File: src/rtl/exc_unit.sv
// Exception/eret redirect unit: picks the MEM-stage event, builds CP0 update values, flushes.
// Optional build macro EXC_CP0_FWD_EN forwards a pending WB mtc0 into the effective CP0 values.
module exc_unit #(
    parameter logic [31:0] EXC_VECTOR    = 32'h0000_0020,
    parameter int          REFILL_CYCLES = 2
) (
    input  logic        clk,
    input  logic        rst_n,
    input  logic        mem_valid,
    input  logic [31:0] mem_pc,
    input  logic [4:0]  mem_exc,
    input  logic        mem_in_ds,
    input  logic [31:0] cp0_status,
    input  logic [31:0] cp0_cause,
    input  logic [31:0] cp0_epc,
    input  logic        wb_cp0_we,
    input  logic [4:0]  wb_cp0_waddr,
    input  logic [31:0] wb_cp0_wdata,
    output logic        flush,
    output logic [31:0] new_pc,
    output logic        exc_we,
    output logic [31:0] exc_epc,
    output logic [31:0] exc_cause,
    output logic [31:0] exc_status
);
    localparam logic [2:0] REFILL_CNT = 3'(REFILL_CYCLES);

    typedef enum logic [1:0] {S_IDLE, S_REDIRECT, S_REFILL} state_t;

    state_t      r_state, w_state_next;
    logic [2:0]  r_cnt, w_cnt_next;
    logic        r_flush, w_flush_next;
    logic        r_exc_we, w_exc_we_next;
    logic [31:0] r_new_pc, w_new_pc_next;
    logic [31:0] r_epc, w_epc_next;
    logic [31:0] r_cause, w_cause_next;
    logic [31:0] r_status, w_status_next;

    logic [31:0] w_eff_status, w_eff_cause, w_eff_epc;
    logic        w_int;
    logic        w_exc_any;
    logic [4:0]  w_code;

`ifdef EXC_CP0_FWD_EN
    always_comb begin
        w_eff_status = cp0_status;
        w_eff_cause  = cp0_cause;
        w_eff_epc    = cp0_epc;
        if (wb_cp0_we && wb_cp0_waddr == 5'd12)
            w_eff_status = wb_cp0_wdata;
        // Only the software-writable cause bits (IP1:IP0, IV, WP) are overlaid
        if (wb_cp0_we && wb_cp0_waddr == 5'd13) begin
            w_eff_cause[9:8] = wb_cp0_wdata[9:8];
            w_eff_cause[23]  = wb_cp0_wdata[23];
            w_eff_cause[22]  = wb_cp0_wdata[22];
        end
        if (wb_cp0_we && wb_cp0_waddr == 5'd14)
            w_eff_epc = wb_cp0_wdata;
    end
`else
    logic w_unused_wb;
    assign w_unused_wb  = ^{wb_cp0_we, wb_cp0_waddr, wb_cp0_wdata};
    assign w_eff_status = cp0_status;
    assign w_eff_cause  = cp0_cause;
    assign w_eff_epc    = cp0_epc;
`endif

    assign w_int     = w_eff_status[0] & ~w_eff_status[1]
                     & (|(w_eff_cause[15:8] & w_eff_status[15:8]));
    assign w_exc_any = w_int | (|mem_exc[3:0]);

    always_comb begin
        if (w_int)           w_code = 5'd0;
        else if (mem_exc[0]) w_code = 5'd8;
        else if (mem_exc[1]) w_code = 5'd9;
        else if (mem_exc[2]) w_code = 5'd10;
        else                 w_code = 5'd12;
    end

    always_ff @(posedge clk) begin
        if (!rst_n) begin
            r_state  <= S_IDLE;
            r_cnt    <= 3'd0;
            r_flush  <= 1'b0;
            r_exc_we <= 1'b0;
            r_new_pc <= 32'd0;
            r_epc    <= 32'd0;
            r_cause  <= 32'd0;
            r_status <= 32'd0;
        end else begin
            r_state  <= w_state_next;
            r_cnt    <= w_cnt_next;
            r_flush  <= w_flush_next;
            r_exc_we <= w_exc_we_next;
            r_new_pc <= w_new_pc_next;
            r_epc    <= w_epc_next;
            r_cause  <= w_cause_next;
            r_status <= w_status_next;
        end
    end

    always_comb begin
        w_state_next  = r_state;
        w_cnt_next    = r_cnt;
        w_flush_next  = 1'b0;
        w_exc_we_next = 1'b0;
        w_new_pc_next = r_new_pc;
        w_epc_next    = r_epc;
        w_cause_next  = r_cause;
        w_status_next = r_status;
        case (r_state)
            S_IDLE: begin
                if (mem_valid && w_exc_any) begin
                    w_state_next  = S_REDIRECT;
                    w_flush_next  = 1'b1;
                    w_exc_we_next = 1'b1;
                    w_new_pc_next = EXC_VECTOR;
                    w_status_next = w_eff_status | 32'h0000_0002;
                    w_cause_next  = w_eff_cause;
                    w_cause_next[6:2] = w_code;
                    // Nested exception under EXL keeps the original EPC and BD
                    if (w_eff_status[1]) begin
                        w_epc_next = w_eff_epc;
                    end else begin
                        w_epc_next = mem_in_ds ? (mem_pc - 32'd4) : mem_pc;
                        w_cause_next[31] = mem_in_ds;
                    end
                end else if (mem_valid && mem_exc[4]) begin
                    w_state_next  = S_REDIRECT;
                    w_flush_next  = 1'b1;
                    w_exc_we_next = 1'b1;
                    w_new_pc_next = w_eff_epc;
                    w_status_next = w_eff_status & ~32'h0000_0002;
                    w_cause_next  = w_eff_cause;
                    w_epc_next    = w_eff_epc;
                end
            end
            S_REDIRECT: begin
                w_state_next = S_REFILL;
                w_cnt_next   = REFILL_CNT;
            end
            S_REFILL: begin
                if (r_cnt <= 3'd1) begin
                    w_state_next = S_IDLE;
                    w_cnt_next   = 3'd0;
                end else begin
                    w_cnt_next = r_cnt - 3'd1;
                end
            end
            default: begin
                w_state_next = S_IDLE;
                w_cnt_next   = 3'd0;
            end
        endcase
    end

    assign flush      = r_flush;
    assign exc_we     = r_exc_we;
    assign new_pc     = r_new_pc;
    assign exc_epc    = r_epc;
    assign exc_cause  = r_cause;
    assign exc_status = r_status;
endmodule

File: config.mk
export PLATFORM = asap7
export DESIGN_NAME = exc_unit
export DESIGN_NICKNAME = d
export VERILOG_FILES = /design/src/rtl/exc_unit.sv
export SDC_FILE = /design/constraint.sdc
export NUM_CORES = 1
export LEC_CHECK = 0
export BUFFER_PORTS_ARGS = -buffer_cell BUFx3_ASAP7_75t_R
export CAP_MARGIN = 30
export CORE_ASPECT_RATIO = 0.5
export CORE_MARGIN = 2
export CORE_UTILIZATION = 45
export CORNER = TC
export CTS_BUF_LIST = BUFx8_ASAP7_75t_R BUFx16f_ASAP7_75t_R
export CTS_CLUSTER_DIAMETER = 5
export CTS_CLUSTER_SIZE = 8
export DETAILED_ROUTE_END_ITERATION = 10
export GPL_TIMING_DRIVEN = 0
export HOLD_SLACK_MARGIN = 3.0
export PLACE_DENSITY = 0.82
export SYNTH_ARGS = -nofsm -noshare
export SYNTH_HDL_FRONTEND = slang
export SYNTH_SLANG_ARGS = --single-unit
File: constraint.sdc
# times in ps, capacitances in fF
create_clock -name clk -period 315 [get_ports clk]
set_input_delay 15.75 -clock clk [delete_from_list [all_inputs] [get_ports clk]]
set_output_delay 15.75 -clock clk [all_outputs]
set_load 1 [all_outputs]
Word level (Yosys, flattened, before mapping)
Cells that the tools add are included.
{"block": "totals", "reg_bits": 134, "latch_bits": 0, "ram_bits": 0, "mem_bits_ro": 0, "n_memories": 0}
{"block": "classes", "add_sub_neg": 2, "n_mul": 0, "div_mod_pow": 0, "n_lt_le_gt_ge": 1, "eq_ne": 4, "n_shift": 0, "n_mux": 22, "bitwise": 5, "n_reduce_logical": 9}
{"operator": "32-bit two-way mux", "n": 9}
{"operator": "32-bit by 3-bit subtractor with 32-bit output (second input constant)", "n": 1}
{"operator": "3-bit two-way mux", "n": 4}
{"operator": "3-bit case mux with 3 select lines", "n": 1}
{"operator": "8-bit bitwise AND", "n": 1}
{"operator": "8-bit OR reduction", "n": 1}
{"operator": "2-bit two-way mux", "n": 3}
{"operator": "2-bit case mux with 3 select lines", "n": 1}
{"operator": "2-bit AND reduction", "n": 3}
{"operator": "5-bit two-way mux", "n": 1}
{"operator": "4-bit OR reduction", "n": 1}
{"operator": "3-bit by 1-bit <= comparator with 1-bit output (second input constant)", "n": 1}
{"operator": "1-bit two-way mux", "n": 3}
{"operator": "3-bit != test (second input constant)", "n": 1}
{"operator": "3-bit by 1-bit subtractor with 3-bit output (second input constant)", "n": 1}
{"operator": "1-bit bitwise AND", "n": 2}
{"operator": "2-bit by 1-bit equality test with 1-bit output (second input constant)", "n": 1}
{"operator": "2-bit equality test (second input constant)", "n": 1}
{"operator": "1-bit logical AND", "n": 2}
{"operator": "2-bit zero test", "n": 1}
{"operator": "2-bit != test (second input constant)", "n": 1}
{"operator": "2-bit nonzero test", "n": 1}
{"operator": "1-bit NOT", "n": 1}
{"operator": "1-bit OR", "n": 1}

Longest topological paths before layout
Gate-level depths: netlist of the first run.
{"block": "logic_depth", "depth_word": 7, "ltp_mapped": 8}

Least setup slack after synthesis of the first run
OpenSTA, ideal clock, no wires.
{"block": "synth_path", "path_kind": "register to register", "from": "register r_state[0]", "to": "register r_epc[29], in the netlist exc_epc[29]", "setup_time_ps": 20.3, "t_arrival_ps": 252.3, "required_time_ps": 294.7, "setup_slack_ps": 42.4, "stages_incl_launch_ff": 7, "period_less_slack_ps": 272.6, "cell_sequence": "DFFHQNx1 > INVx1 > OR3x1 > AOI211x1 > BUFx2 > AND3x1 > AO221x2"}
{"block": "synth_via", "elab_chain_len": 2}
{"element": "from (decl)", "line": "30", "source": "state_t r_state, w_state_next;"}
{"element": "from (signal assigned)", "line": "91", "source": "r_state <= w_state_next;"}
{"element": "2-bit zero test", "line": "111", "source": "case (r_state)"}
{"element": "2-bit AND reduction (no source line)"}
{"element": "to (signal assigned)", "line": "96", "source": "r_epc <= w_epc_next;"}
{"element": "to (decl)", "line": "35", "source": "logic [31:0] r_epc, w_epc_next;"}
Every way passes these cells.
A chain may end at the register's enable or synchronous reset.

Worst setup path in the final report of the first run
{"block": "layout_path", "from": "register r_state[0]", "to": "register r_cause[28], in the netlist exc_cause[28]"}
{"block": "layout_via", "elab_chain_len": 2}
{"element": "2-bit zero test", "line": "111"}
{"element": "2-bit AND reduction (no source line)"}
{"element": "to (signal assigned)", "line": "97", "source": "r_cause <= w_cause_next;"}
{"element": "to (decl)", "line": "36", "source": "logic [31:0] r_cause, w_cause_next;"}
Every way passes these cells.

==> flow_summary_export.csv, run 1 <==
group,metric,value,unit
outcome,status,"finished, final reports clean",
placement,dpl-instance-area,127,um^2
hold_path,hold_start,"cp0_epc[20]",
setup_path,start_kind,"register",
route,ant_nets,0,
yosys,synth_xor_area_share,1.48,%
clock_network,clock_sinks,134,
route,wire_per_inst,2.43,um
yosys,synth-simple-area-share,24.5,%
placement,portBuffers,263,
setup_path,r2r-start,"r_state[0]$_SDFFE_PN0P_",
setup_path,reg2reg_setup_slack,8,ps
route,viasPerCell,7.20,
timing,drv_slew,0,
yosys,ys_seq_area_share,38.4,%
yosys,yosys_warnings,1,
clock_network,clkLatencyLatePin,78,ps
hold_path,min_to,"exc_epc[20]$_SDFFE_PN0P_",
yosys,syn_area,102,um^2
setup_path,reg2regPathDepth,7,
global_routing,grt_pass1_wl,4940,um
clock_network,clkTransAtPathRegs,13,ps
layout,design_area,145,um^2
yosys,synthAdderAreaFrac,0,%
timing,min_period,307,ps
yosys,synth-seq-cells,134,
placement,dp.cells,1179,
yosys,syn-num-nets,1015,
timing,hold-worst-slack,6.46,ps
floorplanning,dieArea,370,um^2
setup_path,worst_r2r_endpoint,"exc_cause[28]$_SDFFE_PN0P_",
global_routing,grt_overflow,0,
timing,fin_crit_sh,97.5,%
layout,post_layout_nonfiller_instances,1369,
yosys,netlist_instances,840,
run,maxCapViolCount,0,
clock_network,root_buffer,"BUFx8",
route,wl,3330,um
yosys,synth_comb_area_leader,"simple AND/OR/NAND/NOR gates",
floorplanning,rows,38,
layout,syn_to_final_growth,42.8,%
floorplanning,core-area,217,um^2
floorplanning,chipWidth,25.3,um
setup_path,cp_max_fo,10,
timing,finalSetupViolations,0,
yosys,ys.flop_type,"DFFHQNx1",
setup_path,cp-startpoint,"r_state[0]$_SDFFE_PN0P_",
layout,drive_gt1_share,61.4,%
timing,finalHoldViolations,0,
pwr,ir_worst_vdd,5.62,mV
route,dr.pass1.iters,3,
yosys,synth_cell_types,34,
layout,nets,1455,
clock_network,cts_inserted_buffers,17,
route,drc,0,
setup_path,crit_type,"register to register",
pwr,power.density,10600,mW/mm^2
floorplanning,start_util,46.8,%
yosys,syn_avg_cell_area,0.121,um^2
global_routing,grt_pass1_vias,9129,
timing,fin_skew,6.17,ps
hold_path,holdPathStages,4,
placement,place.gp.congestion,0.583,
clock_network,htreeDepth,4,
setup_path,cp.required,377,ps
pwr,power.leakage,145,nW
setup_path,end_kind,"register",
clock_network,cts_buffer_depth,2,
floorplanning,die_height,14.6,um
timing,maxSlewHeadroom,71.3,%
clock_network,postCtsResizedCells,0,
global_routing,globalRouteTotalUtil,10.5,%
hold_path,min_path_type,"input pin to register",
timing,grt_setup_unrepaired,"false",
floorplanning,boundaryPins,305,
route,drt_iter0_markers,214,
global_routing,grt_max_degree,17,
yosys,synth_compound_area_share,23.8,%
pwr,power,1.55,mW
clock_network,cts_tree,"done",
timing,tightest_slew,91.9,ps
placement,detailed_place_hpwl,2510,um
timing,max_freq,3260,MHz
yosys,async_reset_ff_share,0,%
route,vias,9862,
layout,diodes,0,
setup_path,arrival,369,ps
==> per-layer routing <==
| metal | part of all wire, % | wire length [um] | vias up | GRT usage (%) |
|---|---|---|---|---|
| M7 | 0 | 0 | - | 0 |
| M6 | 0 | 0 | 2 | 0 |
| M5 | 8.8 | 294 | 2 | 5.28 |
| M4 | 9.9 | 330 | 251 | 2.58 |
| M3 | 49 | 1620 | 855 | 22.4 |
| M2 | 32 | 1080 | 5041 | 20.7 |
| M1 | - | - | 3711 | - |
==> layout make-up <==
type / instances / area [um^2]
Clock buffer: 19 / 5.80
Buffer: 62 / 4.81
Multi-Input combinational cell: 481 / 50.7
Tap cell: 76 / 2.22
Fill cell: 976 / 71.9
Inverter: 162 / 7.09
Timing Repair Buffer: 422 / 34.7
Clock inverter: 13 / 0.948
Sequential cell: 134 / 39.1
==> cells by family (layout without fill, tap and decap cells) <==
group | after synthesis | in the layout
DFF | 134 | 134
AOI/OAI and AO/OA | 201 | 201
buffers and inverters | 225 | 678
and+or+nand+nor | 271 | 271
xor gates and xnor gates | 9 | 9
==> where the power goes <==
group | switching [mW] | internal, mW | total [mW]
sequential | 0.0106 | 0.555 | 0.565
combinational | 0.147 | 0.186 | 0.333
clock | 0.244 | 0.404 | 0.648
total | 0.401 | 1.14 | 1.55
==> metrics by stage <==
stage	util [%]	TNS, ps	worst slack (ps)
detailed placement	58.5	-112	-5.68
finish	66.9	0	7.95
floorplan	-	0	42.4
CTS	66.9	0	4.77
global placement	58.5	-19.7	-2.27
global route	66.9	0	1.58
==> worst max-delay path: stages, from the launching register on <==
cell,delay (ps)
DFFHQNx1,67
INVx1,22
OR3x1,38
AOI211x1,21
BUFx6f,23
BUFx2,35
BUFx2,41
OA211x2,34
==> flip-flops by register name, indices dropped and copies added (netlist names) <==
signal,flops
exc_cause,32
exc_epc,32
exc_status,32
new_pc,32
r_cnt,3
r_state,2
exc_we,1
==> what timing repair did <==
action / CTS / global route
hold endpoints to repair: 125 / 0
hold buffers: 157 / 0
gates cloned: 0 / 0
setup buffers: 1 / 1
setup endpoints to repair: 64 / 20
pin swaps: 1 / 0
==> cell usage in the layout (no fill, tap or decap), types with 7 or more instances in the layout <==
cell type / count
OR5x1: 8
BUFx3: 269
OR2x2: 78
AO32x1: 28
BUFx2: 211
AND3x1: 46
DFFHQNx1: 134
INVx1: 163
BUFx16f: 17
NOR3x1: 7
OA211x2: 73
OA31x2: 11
OR4x1: 12
AND2x2: 57
NOR2x1: 7
AO21x1: 13
AND5x1: 7
NAND2x1: 11
OR3x1: 32
OA21x2: 52
==> cell usage after synthesis, drive strengths merged, types with 12 or more instances <==
cell type,number,area [um^2]
AND3,46,4.02
OR3,32,2.80
AO21,13,1.14
OA211,73,8.51
INV,162,7.09
OA21,52,5.31
DFFHQN,134,39.1
BUF,63,4.88
AO32,28,3.27
AND2,57,4.99
OR4,12,1.22
OR2,78,6.82
==> worst max path at each step <==
stage	to	slack [ps]	cells after the start
after floorplan	exc_epc[29]$_SDFFE_PN0P_	42	6
after global placement	exc_cause[27]$_SDFFE_PN0P_	-2	6
after detailed placement	exc_cause[28]$_SDFFE_PN0P_	-6	6
after CTS	new_pc[27]$_SDFFE_PN0P_	5	7
after global routing	exc_cause[25]$_SDFFE_PN0P_	2	6
final	exc_cause[28]$_SDFFE_PN0P_	8	7
Power figures use the tool's default switching activity.
==> inputs of run 2 (changes only) <==
--- a/config.mk
+++ b/config.mk
@@ -11,7 +11,7 @@
 export CORE_MARGIN = 2
 export CORE_UTILIZATION = 45
 export CORNER = TC
-export CTS_BUF_LIST = BUFx8_ASAP7_75t_R BUFx16f_ASAP7_75t_R
+export CTS_BUF_LIST = BUFx4_ASAP7_75t_R
 export CTS_CLUSTER_DIAMETER = 5
 export CTS_CLUSTER_SIZE = 8
 export DETAILED_ROUTE_END_ITERATION = 10
==> run 2 against run 1 <==
Against the previous run:
- via count barely moved
- power fell by 22%
- worst hold slack worse by 0.41 ps
- non-clock buffer count increased by 8
- flip-flop and latch count is the same
- first-iteration DRC count is the same
- die area is the same
- sequential share of layout area rose by 0.62 points
- worst setup slack better by 1.4 ps
- clock-buffer cell count fell by 1
- design area is 2.2% lower
- wire length shrank 1.1%
- critical endpoint is now exc_cause[4]$_SDFFE_PN0P_
- largest power group is now sequential cells
==> flow_summary_export.csv, run 2 (synthesized netlist as in run 1, its figures left out) <==
group,metric,value,unit
clock_network,cts_buffer_depth,2,
route,wire_per_inst,2.39,um
timing,min_period,306,ps
pwr,power,1.21,mW
setup_path,cp-startpoint,"r_state[0]$_SDFFE_PN0P_",
timing,fin_skew,4.82,ps
pwr,ir_worst_vdd,4.72,mV
pwr,power.switching,0.356,mW
setup_path,critical_path.top_delay_family,"compound AO/OA/AOI/OAI gates",
placement,detailed_place_hpwl,2510,um
route,drt_iter0_markers,214,
global_routing,grt_overflow,0,
clock_network,clkTransAtPathRegs,27,ps
setup_path,crit_type,"register to register",
clock_network,root_buffer,"BUFx4",
global_routing,grt_pass1_wl,4870,um
timing,finalSetupViolations,0,
layout,layout_commonest_cell,"BUFx3",
setup_path,critPathMaxStageDelay,70,ps
route,drc,0,
placement,place_ws,-5.68,ps
layout,diodes,0,
timing,grt_setup_unrepaired,"false",
pwr,swShare,29.4,%
setup_path,cp_max_fo,18,
floorplanning,start_util,46.8,%
clock_network,clkLatencyLatePin,74,ps
pwr,power.leakage,138,nW
setup_path,cp.required,383,ps
global_routing,grt_max_degree,17,
hold_path,hold_start,"mem_pc[18]",
placement,portBuffers,263,
route,wl,3290,um
layout,syn_to_final_growth,39.6,%
run,maxCapViolCount,0,
pwr,power.density,8510,mW/mm^2
floorplanning,die_height,14.6,um
setup_path,critPathBufInv,2,
timing,fin_crit_sh,97.0,%
layout,nets,1463,
timing,tightest_slew,92.4,ps
timing,fin_ws,9.38,ps
outcome,status,"finished, final reports clean",
route,vias,9859,
floorplanning,chipWidth,25.3,um
global_routing,grt_pass1_vias,9126,
timing,max_freq,3270,MHz
timing,final.setup.tns,0,ps
floorplanning,boundaryPins,305,
setup_path,path_cells,"INVx1 > OR3x1 > AO211x2 > BUFx2 > AO21x1 > OA211x2",
setup_path,start_kind,"register",
pwr,internal-power,0.853,mW
setup_path,cpMaxStageDelayCell,"DFFHQNx1",
clock_network,htreeDepth,4,
pwr,clkPwrFrac,26.3,%
route,ant_nets,0,
clock_network,clock_sinks,134,
placement,place.gp.congestion,0.583,
clock_network,cts_inserted_buffers,17,
floorplanning,rows,38,
route,viasPerCell,7.16,
floorplanning,core-area,217,um^2
hold_path,min_path_type,"input pin to register",
timing,drv_slew,0,
layout,final_util,65.4,%
layout,drive_gt1_share,61.7,%
timing,finalHoldViolations,0,
setup_path,arrival,374,ps
pwr,pwr-share-comb,27.6,%
route,dr.pass1.iters,4,
layout,layout_common_cells,"270 x BUFx3, 218 x BUFx2, 162 x INVx1",
setup_path,end_kind,"register",
clock_network,cts_tree,"done",
floorplanning,dieArea,370,um^2
pwr,power_frac_seq,46.1,%
global_routing,globalRouteTotalUtil,10.3,%
setup_path,r2r-start,"r_state[0]$_SDFFE_PN0P_",
timing,maxSlewHeadroom,71.1,%
-- run 2: changes by cell type in the layout (fill, tap and decap cells not counted) --
cell     previous run  this run
INVx2               5         6
BUFx16f            17         0
BUFx2             211       218
BUFx4               0        18
INVx1             163       162
BUFx3             269       270
INVx4               0         1
BUFx8               2         0
-- run 2: power by group through the flow --
stage | Combinational (mW) | Clock (mW) | Sequential (mW)
after floorplan | 0.167 | 0 | 0.577
after global placement | 0.290 | 0 | 0.578
after detailed placement | 0.293 | 0 | 0.578
after CTS | 0.330 | 0.318 | 0.557
after global routing | 0.348 | 0.333 | 0.559
final | 0.334 | 0.318 | 0.557
-- run 2: what timing repair did --
action,CTS,global route
hold buffers,158,7
resized for setup,1,0
setup endpoints to repair,17,77
hold endpoints to repair,125,7
setup buffers,0,2
pin swaps,1,1
-- run 2: final timing paths --
path                                             endpoint  slack [ps]  cells past startpoint
worst max-delay path            exc_cause[4]$_SDFFE_PN0P_           9                      6
worst min register to register   exc_epc[24]$_SDFFE_PN0P_          68                      2
worst max register to register  exc_cause[4]$_SDFFE_PN0P_           9                      6
worst min-delay path             exc_epc[18]$_SDFFE_PN0P_           6                      5
-- run 2: worst min-delay path, stage by stage --
cell    delay (ps)
BUFx3           16
INVx1            7
AND4x1          14
OR3x1           27
AO32x1          19
-- run 2: layer usage --
layer,track usage [%],wire length (um),vias to the layer above
M6,0,0,4
M2,20.4,1060,5059
M1,-,-,3726
M3,21.7,1590,813
M5,5.52,316,4
M4,2.61,325,253
M7,0,0,-
-- run 2: final cells by class --
type / count / area (um^2)
plain buffers: 62 / 4.83
clock buffers: 18 / 1.84
clock inverters: 14 / 1.05
fillers: 1025 / 75.1
inverters: 162 / 7.09
multi-input cells: 481 / 50.7
flip-flops and latches: 134 / 39.1
well taps: 76 / 2.22
repair buffers: 430 / 35.3
-- run 2: metrics by stage --
step / area, um^2 / std cells / hold WS, ps
finish: 142 / 1377 / 6.05
global route: 142 / 1377 / 3.22
CTS: 141 / 1369 / 3.13
detailed placement: 127 / 1179 / 44.4
global placement: 127 / 1179 / 44.2
floorplan: 102 / 840 / 26.6
==> inputs of run 3 (changes only) <==
--- a/config.mk
+++ b/config.mk
@@ -7,9 +7,11 @@
 export LEC_CHECK = 0
 export BUFFER_PORTS_ARGS = -buffer_cell BUFx3_ASAP7_75t_R
 export CAP_MARGIN = 30
+export CELL_PAD_IN_SITES_DETAIL_PLACEMENT = 1
+export CELL_PAD_IN_SITES_GLOBAL_PLACEMENT = 1
 export CORE_ASPECT_RATIO = 0.5
 export CORE_MARGIN = 2
-export CORE_UTILIZATION = 45
+export CORE_UTILIZATION = 39
 export CORNER = TC
 export CTS_BUF_LIST = BUFx4_ASAP7_75t_R
 export CTS_CLUSTER_DIAMETER = 5
@@ -17,7 +19,7 @@
 export DETAILED_ROUTE_END_ITERATION = 10
 export GPL_TIMING_DRIVEN = 0
 export HOLD_SLACK_MARGIN = 3.0
-export PLACE_DENSITY = 0.82
+export PLACE_DENSITY = 0.92
 export SYNTH_ARGS = -nofsm -noshare
 export SYNTH_HDL_FRONTEND = slang
 export SYNTH_SLANG_ARGS = --single-unit
==> run 3 against run 2 <==
Against the previous run:
- the run now ends with negative setup slack unresolved
- power increased by 4.2%
- sequential share of layout area shrank 0.60 points
- critical path depth is 1 higher
- design area increased by 2.2%
- clock power increased by 8.2%
- via count is 8.6% higher
- non-clock buffer count increased by 36
- wire length grew 35%
- first-iteration DRC count shrank 17%
- critical path type unchanged
- largest cell class unchanged
==> flow_summary_export.csv, run 3 (synthesized netlist as in run 1, its figures left out) <==
group,metric,value,unit
timing,maxSlewHeadroom,67.4,%
clock_network,cts_tree,"done",
global_routing,grt_pass1_wl,5890,um
route,dr.pass1.iters,4,
setup_path,arrival,380,ps
timing,tightest_slew,104,ps
floorplanning,rows,41,
setup_path,critPathMaxStageDelay,75,ps
route,wire_per_inst,3.14,um
hold_path,min_path_type,"input pin to register",
global_routing,grt_max_degree,17,
clock_network,htreeDepth,4,
clock_network,root_buffer,"BUFx4",
global_routing,globalRouteTotalUtil,11.2,%
outcome,status,"complete, but fails checks",
setup_path,path_cells,"INVx1 > OR3x1 > AOI211x1 > BUFx6f > AND2x2 > BUFx2 > AO32x1",
layout,layout_commonest_cell,"BUFx3",
route,vias,10708,
timing,fin_ws,-0.611,ps
setup_path,start_kind,"register",
timing,final.setup.tns,-0.611,ps
floorplanning,core-area,252,um^2
setup_path,end_kind,"register",
timing,fin_skew,4.86,ps
layout,drive_gt1_share,62.8,%
route,drc,0,
timing,hold-worst-slack,5.19,ps
placement,place.gp.congestion,0.573,
pwr,ir_worst_vdd,3.86,mV
floorplanning,boundaryPins,305,
floorplanning,start_util,40.3,%
layout,nets,1499,
global_routing,grt_overflow,0,
timing,finalSetupViolations,1,
floorplanning,dieArea,414,um^2
route,drt_iter0_markers,178,
setup_path,cp_max_fo,10,
clock_network,cts_buffer_depth,2,
clock_network,clkTransAtPathRegs,26,ps
layout,syn_to_final_growth,42.7,%
route,wl,4460,um
timing,finalHoldViolations,0,
floorplanning,die_height,15.4,um
layout,diodes,0,
setup_path,cpMaxStageDelayCell,"DFFHQNx1",
pwr,power,1.26,mW
pwr,power.leakage,141,nW
floorplanning,chipWidth,26.8,um
pwr,power.density,8680,mW/mm^2
outcome,violations,"negative setup slack",
route,ant_nets,0,
route,viasPerCell,7.55,
timing,min_period,316,ps
clock_network,cts_inserted_buffers,17,
setup_path,cp.required,379,ps
clock_network,clkLatencyLatePin,78,ps
timing,fin_crit_sh,100,%
placement,portBuffers,263,
timing,max_freq,3170,MHz
setup_path,crit_type,"register to register",
layout,layout_common_cells,"269 x BUFx3, 254 x BUFx2, 162 x INVx1",
global_routing,grt_pass1_vias,10104,
timing,drv_slew,0,
placement,dpl-instance-area,127,um^2
placement,detailed_place_hpwl,2750,um
run,maxCapViolCount,0,
layout,design_area,145,um^2
clock_network,clock_sinks,134,
[run 3: cell types whose count changed in the layout (fill, tap and decap cells not counted), sizes merged]
cell and delta:
BUF +35, CKINVDC +1
[run 3: power breakdown]
group / internal (mW) / switching, mW
sequential: 0.547 / 0.0131
clock: 0.119 / 0.225
combinational: 0.193 / 0.162
total: 0.859 / 0.401
[run 3: critical path, delay by kind of cell, from the launching register on]
kind | cells | cell delay [ps]
buffers and inverters | 3 | 88
and+or+nand+nor | 2 | 69
DFF | 1 | 75
AOI/OAI and AO/OA | 2 | 64
[run 3: layer usage]
metal,up-vias,wire length [um],global-route usage (%)
M1,3797,-,-
M6,0,0,0
M5,0,415,5.99
M2,5686,1300,19.8
M4,313,422,3.24
M3,912,2320,25.4
M7,-,0,0
[run 3: worst paths after layout]
check | start | to | slack [ps] | cells after the start
max | r_state[0]$_SDFFE_PN0P_ | exc_epc[11]$_SDFFE_PN0P_ | -0.6 | 7
min | cp0_status[28] | exc_status[28]$_SDFFE_PN0P_ | 5 | 4
max reg2reg | r_state[0]$_SDFFE_PN0P_ | exc_epc[11]$_SDFFE_PN0P_ | -0.6 | 7
min reg2reg | exc_epc[17]$_SDFFE_PN0P_ | exc_epc[17]$_SDFFE_PN0P_ | 72 | 2
[run 3: through the flow]
step           setup slack (ps)  util [%]  std cells
3_3_place_gp              -3.49      50.4       1185
3_5_place_dp              -8.68      50.4       1185
4_1_cts                    3.81      56.5       1382
6_report                 -0.611      57.6       1419
5_1_grt                   -4.19      57.6       1419
2_1_floorplan              42.4         -        840
[run 3: final cells by class]
class | instances | area [um^2]
multi-input combinational | 481 | 50.7
tap | 82 | 2.39
buffer | 63 | 4.94
timing repair buffer | 465 | 37.8
sequential | 134 | 39.1
clock inverter | 15 | 1.49
fill | 1965 | 107
clock buffer | 17 | 1.74
inverter | 162 | 7.09
[run 3: timing repair]
item	4_1_cts	5_1_grt
hold buffers	164	37
gates resized for setup	0	3
hold endpoints to repair	125	38
endpoints found under the setup margin	64	11
pin swaps	1	0
setup buffers	1	0
